[config.mk]
export PLATFORM = ihp-sg13g2
export DESIGN_NAME = yolo_frame_sched
export DESIGN_NICKNAME = d
export VERILOG_FILES = /design/src/rtl/yolo_sched_pkg.sv /design/src/rtl/yolo_beat_cnt.sv /design/src/rtl/yolo_frame_sched.sv
export SDC_FILE = /design/constraint.sdc
export NUM_CORES = 1
export LEC_CHECK = 0
export BUFFER_PORTS_ARGS = -buffer_cell sg13g2_buf_2
export CAP_MARGIN = 20
export CORE_MARGIN = 17
export CORE_UTILIZATION = 35
export CTS_BUF_LIST = sg13g2_buf_4
export DETAILED_ROUTE_END_ITERATION = 10
export SLEW_MARGIN = 20
export SYNTH_ARGS = -nofsm -noshare
export SYNTH_HDL_FRONTEND = slang
export SYNTH_SLANG_ARGS = --single-unit
[constraint.sdc]
create_clock -name aclk -period 3.7 [get_ports aclk]
set_input_delay 0.185 -clock aclk [delete_from_list [all_inputs] [get_ports aclk]]
set_output_delay 0.185 -clock aclk [all_outputs]
set_load 0.05 [all_outputs]
[src/rtl/yolo_sched_pkg.sv]
// Shared constants for the yolo frame scheduler: FSM state encoding and
// default widths for the beat counters and the optional performance counters.
package yolo_sched_pkg;

    localparam int CNT_W_DFLT  = 20;
    localparam int PERF_W_DFLT = 32;

    localparam logic [1:0] ST_IDLE  = 2'd0;
    localparam logic [1:0] ST_RUN   = 2'd1;
    localparam logic [1:0] ST_FLUSH = 2'd2;
    localparam logic [1:0] ST_FIN   = 2'd3;

endpackage

[src/rtl/yolo_beat_cnt.sv]
// Beat counter cleared at frame start, stepped once per granted beat.
// below: count has not yet reached limit. last: the next beat is the final one.
module yolo_beat_cnt
    import yolo_sched_pkg::*;
#(
    parameter int W = CNT_W_DFLT
) (
    input  logic         clk,
    input  logic         rst_n,
    input  logic         clr,
    input  logic         inc,
    input  logic [W-1:0] limit,
    output logic         below,
    output logic         last
);

    logic [W-1:0] cnt_r;

    // Counter state: synchronous reset, clear on frame arm, step on grant.
    always_ff @(posedge clk) begin
        if (!rst_n) begin
            cnt_r <= {W{1'b0}};
        end else if (clr) begin
            cnt_r <= {W{1'b0}};
        end else if (inc) begin
            cnt_r <= cnt_r + {{(W-1){1'b0}}, 1'b1};
        end else begin
            cnt_r <= cnt_r;
        end
    end

    // Terminal-count flags; widened compare avoids wrap when limit is zero.
    always_comb begin
        below = (cnt_r < limit);
        last  = below && (({1'b0, cnt_r} + {{W{1'b0}}, 1'b1}) == {1'b0, limit});
    end

endmodule

[src/rtl/yolo_frame_sched.sv]
// Per-frame sequencer between the stream FIFOs and yolo_core.
// Optional build macro YOLO_FRAME_SCHED_PERF_EN adds saturating stall/cycle
// performance counters (perf_in_stall, perf_out_stall, perf_cycles).
module yolo_frame_sched
    import yolo_sched_pkg::*;
#(
    parameter int CNT_W = CNT_W_DFLT
`ifdef YOLO_FRAME_SCHED_PERF_EN
    ,
    parameter int PERF_W = PERF_W_DFLT
`endif
) (
    input  logic             aclk,
    input  logic             aresetn,
    input  logic             cfg_start,
    input  logic [CNT_W-1:0] cfg_in_beats,
    input  logic [CNT_W-1:0] cfg_out_beats,
    output logic             busy,
    output logic             done,
    output logic             err_len,
    output logic             core_start,
    input  logic             core_rd_req,
    output logic             core_rd_gnt,
    input  logic             isif_empty_n,
    input  logic             isif_last_dout,
    output logic             isif_read,
    input  logic             core_wr_req,
    output logic             core_wr_gnt,
    input  logic             osif_full_n,
    output logic             osif_write,
    output logic             osif_last_din
`ifdef YOLO_FRAME_SCHED_PERF_EN
    ,
    output logic [PERF_W-1:0] perf_in_stall,
    output logic [PERF_W-1:0] perf_out_stall,
    output logic [PERF_W-1:0] perf_cycles
`endif
);

    logic [1:0]       state_r;
    logic [1:0]       state_nx_s;
    logic [CNT_W-1:0] in_lim_r;
    logic [CNT_W-1:0] out_lim_r;
    logic             in_cmpl_r;
    logic             err_r;
    logic             busy_r;
    logic             done_r;
    logic             core_start_r;

    logic             start_acc_s;
    logic             rd_gnt_s;
    logic             wr_gnt_s;
    logic             out_en_s;
    logic             in_below_s;
    logic             in_last_s;
    logic             out_below_s;
    logic             out_last_s;
    logic             in_done_now_s;
    logic             out_done_now_s;
    logic             err_set_s;

    // Transfer gating and completion decode for the current cycle.
    always_comb begin
        start_acc_s    = cfg_start && (state_r == ST_IDLE);
        out_en_s       = (state_r == ST_RUN) || (state_r == ST_FLUSH);
        rd_gnt_s       = (state_r == ST_RUN) && core_rd_req && isif_empty_n && !in_cmpl_r;
        wr_gnt_s       = out_en_s && core_wr_req && osif_full_n && out_below_s;
        // A beat closes the input either by count or by an early TLAST.
        in_done_now_s  = in_cmpl_r || (rd_gnt_s && (in_last_s || isif_last_dout));
        out_done_now_s = !out_below_s || (wr_gnt_s && out_last_s);
        // TLAST must coincide exactly with the counted last beat.
        err_set_s      = rd_gnt_s && (in_last_s != isif_last_dout);
    end

    yolo_beat_cnt #(.W(CNT_W)) u_in_cnt (
        .clk   (aclk),
        .rst_n (aresetn),
        .clr   (start_acc_s),
        .inc   (rd_gnt_s),
        .limit (in_lim_r),
        .below (in_below_s),
        .last  (in_last_s)
    );

    yolo_beat_cnt #(.W(CNT_W)) u_out_cnt (
        .clk   (aclk),
        .rst_n (aresetn),
        .clr   (start_acc_s),
        .inc   (wr_gnt_s),
        .limit (out_lim_r),
        .below (out_below_s),
        .last  (out_last_s)
    );

    // Next-state logic; input and final output in one cycle skip FLUSH.
    always_comb begin
        state_nx_s = state_r;
        case (state_r)
            ST_IDLE: begin
                if (start_acc_s) begin
                    state_nx_s = ST_RUN;
                end else begin
                    state_nx_s = ST_IDLE;
                end
            end
            ST_RUN: begin
                if (in_done_now_s && out_done_now_s) begin
                    state_nx_s = ST_FIN;
                end else if (in_done_now_s) begin
                    state_nx_s = ST_FLUSH;
                end else begin
                    state_nx_s = ST_RUN;
                end
            end
            ST_FLUSH: begin
                if (out_done_now_s) begin
                    state_nx_s = ST_FIN;
                end else begin
                    state_nx_s = ST_FLUSH;
                end
            end
            ST_FIN:  state_nx_s = ST_IDLE;
            default: state_nx_s = ST_IDLE;
        endcase
    end

    // FSM, frame configuration, input-complete flag and status registers.
    always_ff @(posedge aclk) begin
        if (!aresetn) begin
            state_r      <= ST_IDLE;
            in_lim_r     <= {CNT_W{1'b0}};
            out_lim_r    <= {CNT_W{1'b0}};
            in_cmpl_r    <= 1'b0;
            err_r        <= 1'b0;
            busy_r       <= 1'b0;
            done_r       <= 1'b0;
            core_start_r <= 1'b0;
        end else begin
            state_r      <= state_nx_s;
            busy_r       <= (state_nx_s != ST_IDLE);
            done_r       <= (state_nx_s == ST_FIN);
            core_start_r <= start_acc_s;
            if (start_acc_s) begin
                in_lim_r  <= cfg_in_beats;
                out_lim_r <= cfg_out_beats;
                // A zero-length input is complete on entry to RUN.
                in_cmpl_r <= (cfg_in_beats == {CNT_W{1'b0}});
                err_r     <= 1'b0;
            end else begin
                in_lim_r  <= in_lim_r;
                out_lim_r <= out_lim_r;
                in_cmpl_r <= in_cmpl_r || (rd_gnt_s && (in_last_s || isif_last_dout));
                err_r     <= err_r || err_set_s;
            end
        end
    end

    // Output drive: status from registers, grants are same-cycle handshakes.
    always_comb begin
        busy          = busy_r;
        done          = done_r;
        err_len       = err_r;
        core_start    = core_start_r;
        core_rd_gnt   = rd_gnt_s;
        isif_read     = rd_gnt_s;
        core_wr_gnt   = wr_gnt_s;
        osif_write    = wr_gnt_s;
        osif_last_din = wr_gnt_s && out_last_s;
    end

`ifdef YOLO_FRAME_SCHED_PERF_EN
    logic [PERF_W-1:0] perf_in_r;
    logic [PERF_W-1:0] perf_out_r;
    logic [PERF_W-1:0] perf_cyc_r;
    logic              in_stall_s;
    logic              out_stall_s;

    // Stall qualifiers for the performance counters.
    always_comb begin
        in_stall_s  = (state_r == ST_RUN) && core_rd_req && !isif_empty_n && !in_cmpl_r;
        out_stall_s = out_en_s && out_below_s && core_wr_req && !osif_full_n;
    end

    // Saturating counters, cleared on accepted start, frozen while idle.
    always_ff @(posedge aclk) begin
        if (!aresetn) begin
            perf_in_r  <= {PERF_W{1'b0}};
            perf_out_r <= {PERF_W{1'b0}};
            perf_cyc_r <= {PERF_W{1'b0}};
        end else if (start_acc_s) begin
            perf_in_r  <= {PERF_W{1'b0}};
            perf_out_r <= {PERF_W{1'b0}};
            perf_cyc_r <= {PERF_W{1'b0}};
        end else begin
            if (in_stall_s && !(&perf_in_r)) begin
                perf_in_r <= perf_in_r + {{(PERF_W-1){1'b0}}, 1'b1};
            end else begin
                perf_in_r <= perf_in_r;
            end
            if (out_stall_s && !(&perf_out_r)) begin
                perf_out_r <= perf_out_r + {{(PERF_W-1){1'b0}}, 1'b1};
            end else begin
                perf_out_r <= perf_out_r;
            end
            if (busy_r && !(&perf_cyc_r)) begin
                perf_cyc_r <= perf_cyc_r + {{(PERF_W-1){1'b0}}, 1'b1};
            end else begin
                perf_cyc_r <= perf_cyc_r;
            end
        end
    end

    // Performance outputs come straight from their registers.
    always_comb begin
        perf_in_stall  = perf_in_r;
        perf_out_stall = perf_out_r;
        perf_cycles    = perf_cyc_r;
    end
`endif

endmodule

After elaboration in Yosys (flattened, before gate mapping):

Index checks and enable logic that the tools add are counted.

* memories kept: 0
* input port bits: 48
* logic and storage cells: 54
* register bits after elaboration: 87
* bits in latches: 0
* RAM bits: 0
* memory bits (read-only): 0

* reduce and logical (&&, ||, !) cells: 24
* bitwise logic cells: 1
* divide/modulo/power cells: 0
* add/subtract/negate cells: 4
* $lt $le $gt $ge: 2
* multiply operators: 0
* shift operators: 0
* equal/unequal tests: 7
* muxes and demuxes: 6

Operators by type and width (count)
* adder 20 x 1 -> 21 bit, second input constant: 2
* == test 21 x 20 -> 1 bit: 2
* adder 20 x 1 -> 20 bit, second input constant: 2
* < comparator 20 bit: 2
* logical NOT 20 bit: 1
* logical AND 1 bit: 13
* case mux 2 bit (4 select lines): 1
* == test 2 bit, second input constant: 3
* logical OR 1 bit: 5
* two-way mux 2 bit: 2
* two-way mux 1 bit: 3
* == test 2 x 1 -> 1 bit, second input constant: 1
* logical NOT 1 bit: 2
* logical NOT 2 bit: 1
* nonzero test 2 bit: 1
* OR reduction 2 bit: 1
* inequality test 1 bit: 1
* NOT 1 bit: 1

Longest topological paths before layout:

Gate-level depths: netlist of run 1.

* depth after elaboration: 11
* depth in mapped cells: 12
* mapped depth without buffers: 9

By module:

A second synthesis of run 1 with hierarchy kept.

* cell total of the unflattened synthesis: 740
* area total of the unflattened synthesis: 10846.3 µm²

Modules (own cells, without submodules)
* yolo_beat_cnt: cells an instance 258, sequential area each 979.8 µm², area an instance 3487.2 µm², times used 2
* yolo_frame_sched: cells an instance 224, sequential area each 2302.5 µm², area an instance 3871.9 µm², times used 1

Worst setup path after synthesis of run 1:

OpenSTA, ideal clock, no wires.

* path kind: register -> output
* start: register u_out_cnt.cnt_r[2]
* end: output osif_last_din
* path slack: 1995 ps
* data required time: 3515 ps
* arrival: 1520 ps
* cell stages (with the launch flop): 11
* path buffers: 2
* cell sequence: dfrbpq_1 > buf_2 > and3_2 > buf_8 > nand4_1 > nor2_2 > mux2_1 > nand4_1 > a21oi_1 > nand4_1 > inv_1

* word-level cells in the longest chain between the ends: 4
* elaborated cells on any way between the ends: 6
* those cells by class: add/sub: 1; order compare: 1; eq/ne: 1; reduce/logical: 3

Ends and longest elaborated chain
* start: declaration: RTL line yolo_beat_cnt.sv:17 `logic [W-1:0] cnt_r;`
* start signal: assignment: RTL line yolo_beat_cnt.sv:22 `cnt_r <= {W{1'b0}};`
* start signal: assignment: RTL line yolo_beat_cnt.sv:24 `cnt_r <= {W{1'b0}};`
* start signal: assignment: RTL line yolo_beat_cnt.sv:26 `cnt_r <= cnt_r + {{(W-1){1'b0}}, 1'b1};`
* adder 20 x 1 -> 21 bit: RTL line yolo_beat_cnt.sv:35 `last = below && (({1'b0, cnt_r} + {{W{1'b0}}, 1'b1}) == {1'b0, limit});`
* == test 21 x 20 -> 1 bit: RTL line yolo_beat_cnt.sv:35
* logical AND 1 bit: RTL line yolo_beat_cnt.sv:35
* logical AND 1 bit *: RTL line yolo_frame_sched.sv:168 `osif_last_din = wr_gnt_s && out_last_s;`
* end: declaration: RTL line yolo_frame_sched.sv:31 `output logic osif_last_din`

Mark *: on every way between the ends. The rest lies on a longest branch, timed or not.

Worst setup path after layout of run 1:

* start: register u_out_cnt.cnt_r[7]
* end: output osif_last_din

Same word-level chain as after synthesis.

==> impl_metrics.ini, run 1 <==
[run_status]
status = complete, but fails checks
failed_checks = max-fanout violations

[finish]
finalNonFillerCells = 795
antennaDiodeCount = 0
area_delta_synth_final_pct = 8.87
fin_util_pct = 39.0
drive_gt1_share_pct = 10.3
layout.nets = 836

[logic_synthesis]
synth.distinct_cells = 36
synth_comb_area_leader = simple AND/OR/NAND/NOR gates
synth_area_leader_cell = dfrbpq_1
synth.avg_cell_area_sq_um = 15.2
yosysSeqAreaShare_pct = 42.2
synth_xor_area_share_pct = 11.2
syn_area_sq_um = 10100
synthSimpleGateAreaFrac_pct = 24.3
synth_mux_area_share_pct = 1.26
ys_ff_latch = 87
synthCells = 665
yosys-top-cells-area = dfrbpq_1 42%, xor2_1 5.9%, xnor2_1 5.3%
synth_compound_area_share_pct = 10.6
synth_top_area_share_pct = 42.2
yosysWarnings = 1

[placed_design]
dp_cells = 769
dp_hpwl_mm = 14.2
io_buffers = 56
finalWeightedCongestion = 0.493

[cts]
cts.sinks = 87
path_clk_slew_ns = 0.05
htree_levels = 4
tritoncts = done
ctsResizeCount = 0
insertion_delay_ns = 0.30
cts_setup_buffers = 0
clock-root-buffer = buf_4
clock_tree.buffer_depth = 2
cts_hold_buf = 0
numCtsBuffers = 17

[setup_path]
setup.worst_path.end_class = output pin
crit_buf_inv = 2
critPathLaunchType = flip-flop
arrival_ns = 2.11
worstSetupPathType = flip-flop to output pin
r2r_setup_slack_ns = 1.47
crit_path_frequent_cell = nand4_1
crit_slowest_cell = dfrbpq_1
crit_start = u_out_cnt.cnt_r[7]
reg2reg_depth = 9
critPathMaxStageDelay_ns = 0.28
worstPathRequired_ns = 3.51
rr_endpoint = done
cp_top_family = simple AND/OR/NAND/NOR gates
crit_chain = and4_1 > nand4_1 > nor2_2 > mux2_1 > nand4_1 > a21oi_1 > nand4_1 > inv_1 > buf_2
path_max_fanout = 8
r2r_start = u_in_cnt.cnt_r[4]

[floorplan]
taps = 0
start_util_pct = 35.9
die_w_um = 204
coreArea_sq_um = 28200
die-area_sq_um = 41600
die_y_um = 204
num_rows = 44
io_pins = 57

[grt]
grt_pass1_wl_mm = 28.3
grt_max_degree = 17
grt_use_total_pct = 5.87
grt_pass1_vias = 4557
grt_antenna_before_repair = 0
globalRouteOverflowTotal = 0

[timing]
tns_ns = 0
finalSetupViolations = 0
slew_headroom_pct = 83.8
fin_crit_sh_pct = 61.9
drv_fanout = 1
fin_worst_skew_ns = 0.00910
final_max_slew_viol_count = 0
rsz0062_at_grt = false
hold_viol_final = 0
tightestPinTransition_ns = 0.406
fmax_mhz = 437
fin_crit_ns = 2.29

[drt]
dr.first_iter.drc_count = 156
antenna_left = 0
via_count = 4444
drtPass1Iterations = 4
drc = 0
routedWlPerCell_um = 22.4
wl_mm = 17.8
via_per_inst = 5.59

[power_and_ir_drop]
vdd_drop_max_mv = 1.95
powerDensity_nw_per_um2 = 175
power.total_mw = 1.93
leakagePower_nw = 1100

[hold_path]
hold_start = cfg_out_beats[7]
hold_depth = 3
whs_endpoint = out_lim_r[7]
hold_path_class = input pin to flip-flop

[flow_run]
cap_violations = 0
==> cell families (layout without fill, tap and decap cells) <==
family          count (synthesis)  count (layout)
xor+xnor                       78              78
mux                             7               7
flops                          87              87
compound gates                102             102
simple gates                  266             266
buf+inv                       124             168
other cells                     1              87
==> cells in the final DEF (no fill, tap or decap) <==
master,instances
a22oi_1,48
nand2b_2,1
nor3_2,2
a21oi_1,15
dfrbpq_1,87
buf_1,24
tiehi,87
or4_1,2
nor3_1,11
and3_2,3
buf_4,17
xnor2_1,37
nor2_2,1
nand2_1,36
nor4_1,14
or3_1,2
mux2_1,7
nand4_1,20
buf_2,56
nor2_1,64
and3_1,5
nand3_1,28
nor4_2,2
nand2b_1,25
and4_1,8
o21ai_1,26
and2_1,11
inv_1,71
or2_1,2
a221oi_1,9
xor2_1,41
nor2b_1,21
a21o_1,4
nand3b_1,8
==> area by class of cell <==
class / count / area (sq um)
Fill cell: 1830 / 17200
Multi-Input combinational cell: 453 / 4800
Sequential cell: 87 / 4260
Timing Repair Buffer: 80 / 682
Tie cell: 87 / 631
Inverter: 62 / 337
Clock buffer: 17 / 247
Clock inverter: 9 / 49.0
==> synthesized netlist by cell type (all sizes together) <==
library cell   n
nor2b         21
nor3          13
a22oi         48
nand4         20
or2            2
a21o           4
mux2           7
or3            2
buf           62
and4           8
and3           8
xor2          41
nor2          65
and2          11
inv           62
nand3         28
a221oi         9
dfrbpq        87
xnor2         37
nand3b         8
nand2         36
o21ai         26
nor4          16
or4            2
nand2b        26
tiehi          1
a21oi         15
==> where the power goes <==
group / total [mW] / internal, mW / switching, mW
Sequential: 1.35 / 1.32 / 0.0290
Combinational: 0.190 / 0.0817 / 0.108
Clock: 0.388 / 0.175 / 0.212
Total: 1.93 / 1.58 / 0.350
==> registers in the layout, indices dropped and copies added (netlist names) <==
signal           cells
in_lim_r            20
out_lim_r           20
u_in_cnt.cnt_r      20
u_out_cnt.cnt_r     20
state_r              2
busy                 1
core_start           1
done                 1
err_len              1
in_cmpl_r            1
==> how the worst max path moves through the flow <==
stage                    endpoint  slack (ns)  cells after the start
floorplan           osif_last_din        2.00                     10
global placement             done        1.46                      9
detailed placement           done        1.46                      9
CTS                 osif_last_din        1.38                      9
global route        osif_last_din        1.16                      9
finish              osif_last_din        1.41                      9
==> worst min-delay path: stages <==
cell     delay [ns]
buf_2          0.06
a22oi_1        0.06
inv_1          0.03
==> per-layer routing <==
metal   wire length, um  vias to the layer above  share of wire, %  track usage [%]
Metal2             8970                     1936                50             13.7
Metal1                -                     2465                 -                -
Metal3             8580                       43                48             10.2
Metal4              243                        0               1.4                0
Metal5                0                        -                 0                0
==> through the flow <==
step	instance area, sq um	hold slack, ns	setup slack (ns)
2_1_floorplan	10700	0.291	2.00
3_3_place_gp	10700	0.276	1.46
3_5_place_dp	10700	0.295	1.46
4_1_cts	11000	0.0290	1.38
5_1_grt	11000	0.0149	1.16
6_report	11000	0.0617	1.41
Note: power is estimated with default switching activity, not from simulation.
==> run 2, diff against run 1 <==
==> constraint.sdc (replaced) <==
create_clock -name aclk -period 1.86 [get_ports aclk]
set_input_delay 0.093 -clock aclk [delete_from_list [all_inputs] [get_ports aclk]]
set_output_delay 0.093 -clock aclk [all_outputs]
set_load 0.05 [all_outputs]
==> run 2 against run 1 <==
  * First-iteration DRC count grew 42%
  * The flow still finishes with violations (max-fanout violations)
  * Worst hold slack gained 0.0095 ns
  * Highest routed layer is now Metal5
  * Cell count rose by 17%
  * Global-route usage increased by 0.64 points
  * Combinational power grew to 2.5 times the previous value
  * Critical path depth up 2
  * Critical endpoint unchanged
  * Utilization grew 5.5 points
  * Clock power grew 100%
  * Routed wire length rose by 12%
  * Largest cell class unchanged
==> impl_metrics.ini, run 2 (same netlist as run 1, synthesis figures left out) <==
[power_and_ir_drop]
seq_power_share_pct = 67.9
leakagePower_nw = 1020
combinationalPowerShare_pct = 12.1
vdd_drop_max_mv = 5.69
swShare_pct = 18.6
switchingPower_uw = 733
powerDensity_nw_per_um2 = 313
intPower_mw = 3.20
clkPwrFrac_pct = 20.0

[timing]
rsz0062_at_grt = true
fmax_mhz = 538
final_max_slew_viol_count = 0
slew_headroom_pct = 89.4
hold_viol_final = 0
finalSetupViolations = 0
fin_worst_skew_ns = 0.00677
tns_ns = 0
fin_crit_ns = 1.86
tightestPinTransition_ns = 0.266
fin_crit_sh_pct = 99.9
drv_fanout = 1

[placed_design]
io_buffers = 56
dp_cells = 814
placed_area_sq_um = 11100
finalWeightedCongestion = 0.502
dp_hpwl_mm = 14.9

[floorplan]
die-area_sq_um = 41600
coreArea_sq_um = 28200
io_pins = 57
taps = 0
die_w_um = 204
start_util_pct = 35.9
die_y_um = 204
num_rows = 44

[finish]
layout_commonest_cell = buf_1
area_delta_synth_final_pct = 24.3
fin_area_sq_um = 12600
layout_common_cells = 99 x buf_1, 87 x tiehi, 74 x dfrbpq_1, 69 x inv_1, 65 x buf_2
layout.nets = 971
finalNonFillerCells = 930
antennaDiodeCount = 0
drive_gt1_share_pct = 13.3
fin_util_pct = 44.6

[setup_path]
path_max_fanout = 4
crit_path_frequent_cell = nand4_1
setup.worst_path.end_class = output pin
worstSetupPathType = flip-flop to output pin
worstPathRequired_ns = 1.77
crit_buf_inv = 4
critPathLaunchType = flip-flop
critPathMaxStageDelay_ns = 0.22
crit_slowest_cell = dfrbpq_1
arrival_ns = 1.76
crit_chain = and3_2 > nand4_1 > buf_2 > nor2_2 > mux2_1 > nand4_1 > a21oi_1 > nand4_1 > buf_2 > inv_2 > buf_8
cp_top_family = simple AND/OR/NAND/NOR gates

[grt]
grt_use_total_pct = 6.50
globalRouteOverflowTotal = 0
grt_max_degree = 17
grt_pass1_vias = 5289
grt_pass1_wl_mm = 31.6
grt_antenna_before_repair = 0

[drt]
via_per_inst = 5.47
routedWlPerCell_um = 21.4
via_count = 5086
drc = 0
antenna_left = 0
wl_mm = 19.9
drtPass1Iterations = 4
dr.first_iter.drc_count = 222

[cts]
cts.sinks = 87
path_clk_slew_ns = 0.05
tritoncts = done
insertion_delay_ns = 0.30
htree_levels = 4
numCtsBuffers = 17
clock_tree.buffer_depth = 2
clock-root-buffer = buf_4

[run_status]
status = complete, but fails checks
failed_checks = max-fanout violations

[flow_run]
cap_violations = 0

[hold_path]
hold_path_class = input pin to flip-flop
[run 2: changes by cell type in the layout (fill, tap and decap cells not counted), moves of 2 or more]
cell,delta
buf_1,+75
buf_4,+6
nor4_1,-5
dlygate4sd3_1,+41
buf_8,+4
dfrbpq_2,+13
nor4_2,+5
dfrbpq_1,-13
inv_2,+2
inv_1,-2
buf_2,+9
[run 2: layer usage]
metal | global-route usage [%] | routed length (um) | share of wire, % | vias up
Metal5 | 0 | 22 | 0.11 | -
Metal4 | 0 | 384 | 1.9 | 6
Metal3 | 11.0 | 9390 | 47 | 100
Metal2 | 15.5 | 10100 | 51 | 2247
Metal1 | - | - | - | 2733
[run 2: what timing repair did]
item,in CTS,in global routing
hold buffers,41,0
gates resized for setup,18,22
endpoints found under the hold margin,42,0
setup buffers,28,22
pin swaps,13,17
endpoints found under the setup margin,3,16
[run 2: tightest hold or removal path: stages]
cell and delay (ns):
buf_2 0.08, xor2_1 0.07, a21oi_1 0.07, nor2_1 0.03
[run 2: power by group through the flow]
stage                     Clock, mW  Sequential, mW  Combinational, mW
final                         0.787            2.67              0.477
after global routing          0.888            2.68              0.532
after CTS                     0.817            2.67              0.461
after detailed placement          0            2.71              0.403
after global placement            0            2.70              0.400
after floorplan                   0            2.69              0.285
[run 2: area by class of cell]
class	instances	area, sq um
Clock buffer	17	247
Clock inverter	9	49.0
Fill cell	1764	15600
Inverter	62	341
Multi-Input combinational cell	453	4860
Sequential cell	87	4290
Tie cell	87	631
Timing Repair Buffer	215	2160
[run 2: per-stage QoR]
stage	worst slack [ns]	total power [mW]	hold WS, ns
2_1_floorplan	0.198	2.97	0.199
3_3_place_gp	0.0480	3.10	0.267
3_5_place_dp	0.0500	3.11	0.272
4_1_cts	0.00254	3.95	0.0533
5_1_grt	-0.139	4.10	0.0393
6_report	0.00270	3.94	0.0712
[run 2: worst paths after layout]
path | slack, ns | cells after the start | to | from
worst max-delay path | 0.003 | 11 | osif_last_din | u_out_cnt.cnt_r[10]
worst min register to register | 0.31 | 2 | err_len | err_len
worst max register to register | 0.11 | 13 | u_out_cnt.cnt_r[5] | u_out_cnt.cnt_r[7]
worst min-delay path | 0.07 | 4 | err_len | isif_last_dout
==> run 3, diff against run 2 <==
--- a/config.mk
+++ b/config.mk
@@ -9,7 +9,7 @@
 export CAP_MARGIN = 20
 export CORE_MARGIN = 17
 export CORE_UTILIZATION = 35
-export CTS_BUF_LIST = sg13g2_buf_4
+export CTS_BUF_LIST = sg13g2_buf_8
 export DETAILED_ROUTE_END_ITERATION = 10
 export SLEW_MARGIN = 20
 export SYNTH_ARGS = -nofsm -noshare
==> constraint.sdc (replaced) <==
create_clock -name aclk -period 1.95 [get_ports aclk]
set_input_delay 0.0975 -clock aclk [delete_from_list [all_inputs] [get_ports aclk]]
set_output_delay 0.0975 -clock aclk [all_outputs]
set_load 0.05 [all_outputs]
==> run 3 against run 2 <==
  * The run still ends with max-fanout violations unresolved
  * Clock-buffer cell count did not move
  * Cell count fell by 7.3%
  * Worst setup slack improved by 0.13 ns
  * Critical path depth fell by 2
  * Register-to-register slack improved by 0.02 ns
  * Combinational power fell by 17%
  * Utilization fell by 2.8 points
==> impl_metrics.ini, run 3 (same netlist as run 1, synthesis figures left out) <==
[run_status]
status = complete, but fails checks
failed_checks = max-fanout violations

[power_and_ir_drop]
leakagePower_nw = 1070
vdd_drop_max_mv = 2.69
powerDensity_nw_per_um2 = 347
power.total_mw = 4.09

[hold_path]
hold_path_class = input pin to flip-flop
hold_depth = 3
whs_endpoint = out_lim_r[5]
hold_start = cfg_out_beats[5]

[timing]
fin_crit_ns = 1.82
hold_viol_final = 0
fin_ws_ns = 0.128
final_max_slew_viol_count = 0
rsz0062_at_grt = true
drv_fanout = 1
fmax_mhz = 549
slew_headroom_pct = 89.6
finalSetupViolations = 0
fin_worst_skew_ns = 0.00382
tightestPinTransition_ns = 0.262
fin_crit_sh_pct = 93.4

[drt]
wl_mm = 18.6
drtPass1Iterations = 4
wl_metal3_mm = 9.09
antenna_left = 0
via_count = 4703
drc = 0
metal2_length_mm = 9.22
via_per_inst = 5.46
routedWlPerCell_um = 21.5
dr.first_iter.drc_count = 212
wl_metal4_um = 244

[finish]
antennaDiodeCount = 0
drive_gt1_share_pct = 12.2
fin_util_pct = 41.8
layout_commonest_cell = tiehi
area_delta_synth_final_pct = 16.4
finalNonFillerCells = 862
layout_common_cells = 87 x tiehi, 80 x dfrbpq_1, 80 x buf_1, 71 x inv_1, 64 x nor2_1
layout.nets = 903
fin_area_sq_um = 11800

[grt]
grt_pass1_vias = 4832
grt_max_degree = 17
grt_pass1_wl_mm = 29.6
grt_antenna_before_repair = 0
grt_use_total_pct = 6.15
globalRouteOverflowTotal = 0

[cts]
insertion_delay_ns = 0.23
numCtsBuffers = 17
tritoncts = done
clock-root-buffer = buf_8
cts.sinks = 87
path_clk_slew_ns = 0.03
clock_tree.buffer_depth = 2
htree_levels = 4

[floorplan]
coreArea_sq_um = 28200
die-area_sq_um = 41600
num_rows = 44
taps = 0
die_y_um = 204
io_pins = 57
start_util_pct = 35.9
die_w_um = 204

[placed_design]
pre_cts_slack_ns = -0.0375
dp_hpwl_mm = 14.8
dp_cells = 818
io_buffers = 56
finalWeightedCongestion = 0.500
placed_area_sq_um = 11100

[flow_run]
cap_violations = 0

[setup_path]
rr_endpoint = u_out_cnt.cnt_r[5]
cp_top_family = simple AND/OR/NAND/NOR gates
critPathMaxStageDelay_ns = 0.25
critPathLaunchType = flip-flop
r2r_start = out_lim_r[7]
setup.worst_path.end_class = output pin
crit_buf_inv = 2
path_max_fanout = 4
r2r_setup_slack_ns = 0.13
reg2reg_depth = 11
crit_slowest_cell = and4_2
crit_chain = nand2b_1 > nand4_1 > a221oi_1 > o21ai_1 > a221oi_1 > and4_2 > nand4_1 > inv_1 > buf_8
arrival_ns = 1.72
crit_start = out_lim_r[7]
worstSetupPathType = flip-flop to output pin
worstPathRequired_ns = 1.85
run 3: cell types whose count changed in the layout (fill, tap and decap cells not counted), sizes merged:
cell	delta
dlygate4sd3	-41
buf	-27
run 3: worst max path at each step:
stage                               to  depth (start not counted)
global route                osif_write                          9
CTS                      osif_last_din                         10
detailed placement  u_out_cnt.cnt_r[5]                         10
finish                   osif_last_din                          9
global placement    u_out_cnt.cnt_r[5]                         10
floorplan                         done                         10
run 3: repair_timing:
item                                    CTS  global route
hold buffers                              0             0
endpoints found under the hold margin     0             0
resized for setup                         1            25
setup buffers                             4            14
pin swaps                                 2            12
endpoints found under the setup margin    8            14
run 3: cell type report:
cell class / count / area (sq um)
Clock buffer: 17 / 401
Fill cell: 1793 / 16400
Tie cell: 87 / 631
Clock inverter: 9 / 49.0
Sequential cell: 87 / 4270
Timing Repair Buffer: 147 / 1250
Multi-Input combinational cell: 453 / 4820
Inverter: 62 / 337
run 3: metrics by stage:
| stage | hold WS (ns) | TNS, ns |
|---|---|---|
| floorplan | 0.203 | 0 |
| global placement | 0.273 | -0.0650 |
| detailed placement | 0.277 | -0.0452 |
| CTS | 0.0187 | 0 |
| global route | 0.0110 | 0 |
| finish | 0.0394 | 0 |
run 3: routing by layer:
layer / up-vias / part of all wire (%) / global-route usage (%)
Metal4: 0 / 1.3 / 0
Metal1: 2600 / - / -
Metal5: - / 0 / 0
Metal2: 2040 / 50 / 14.0
Metal3: 63 / 49 / 10.9
run 3: worst min-delay path, cell delays in order:
cell	delay [ns]
buf_2	0.06
a22oi_1	0.06
inv_1	0.03
run 3: where the power goes:
| group | total (mW) | switching (mW) | internal (mW) |
|---|---|---|---|
| logic | 0.395 | 0.223 | 0.172 |
| clock network | 1.13 | 0.479 | 0.649 |
| registers | 2.56 | 0.0490 | 2.51 |
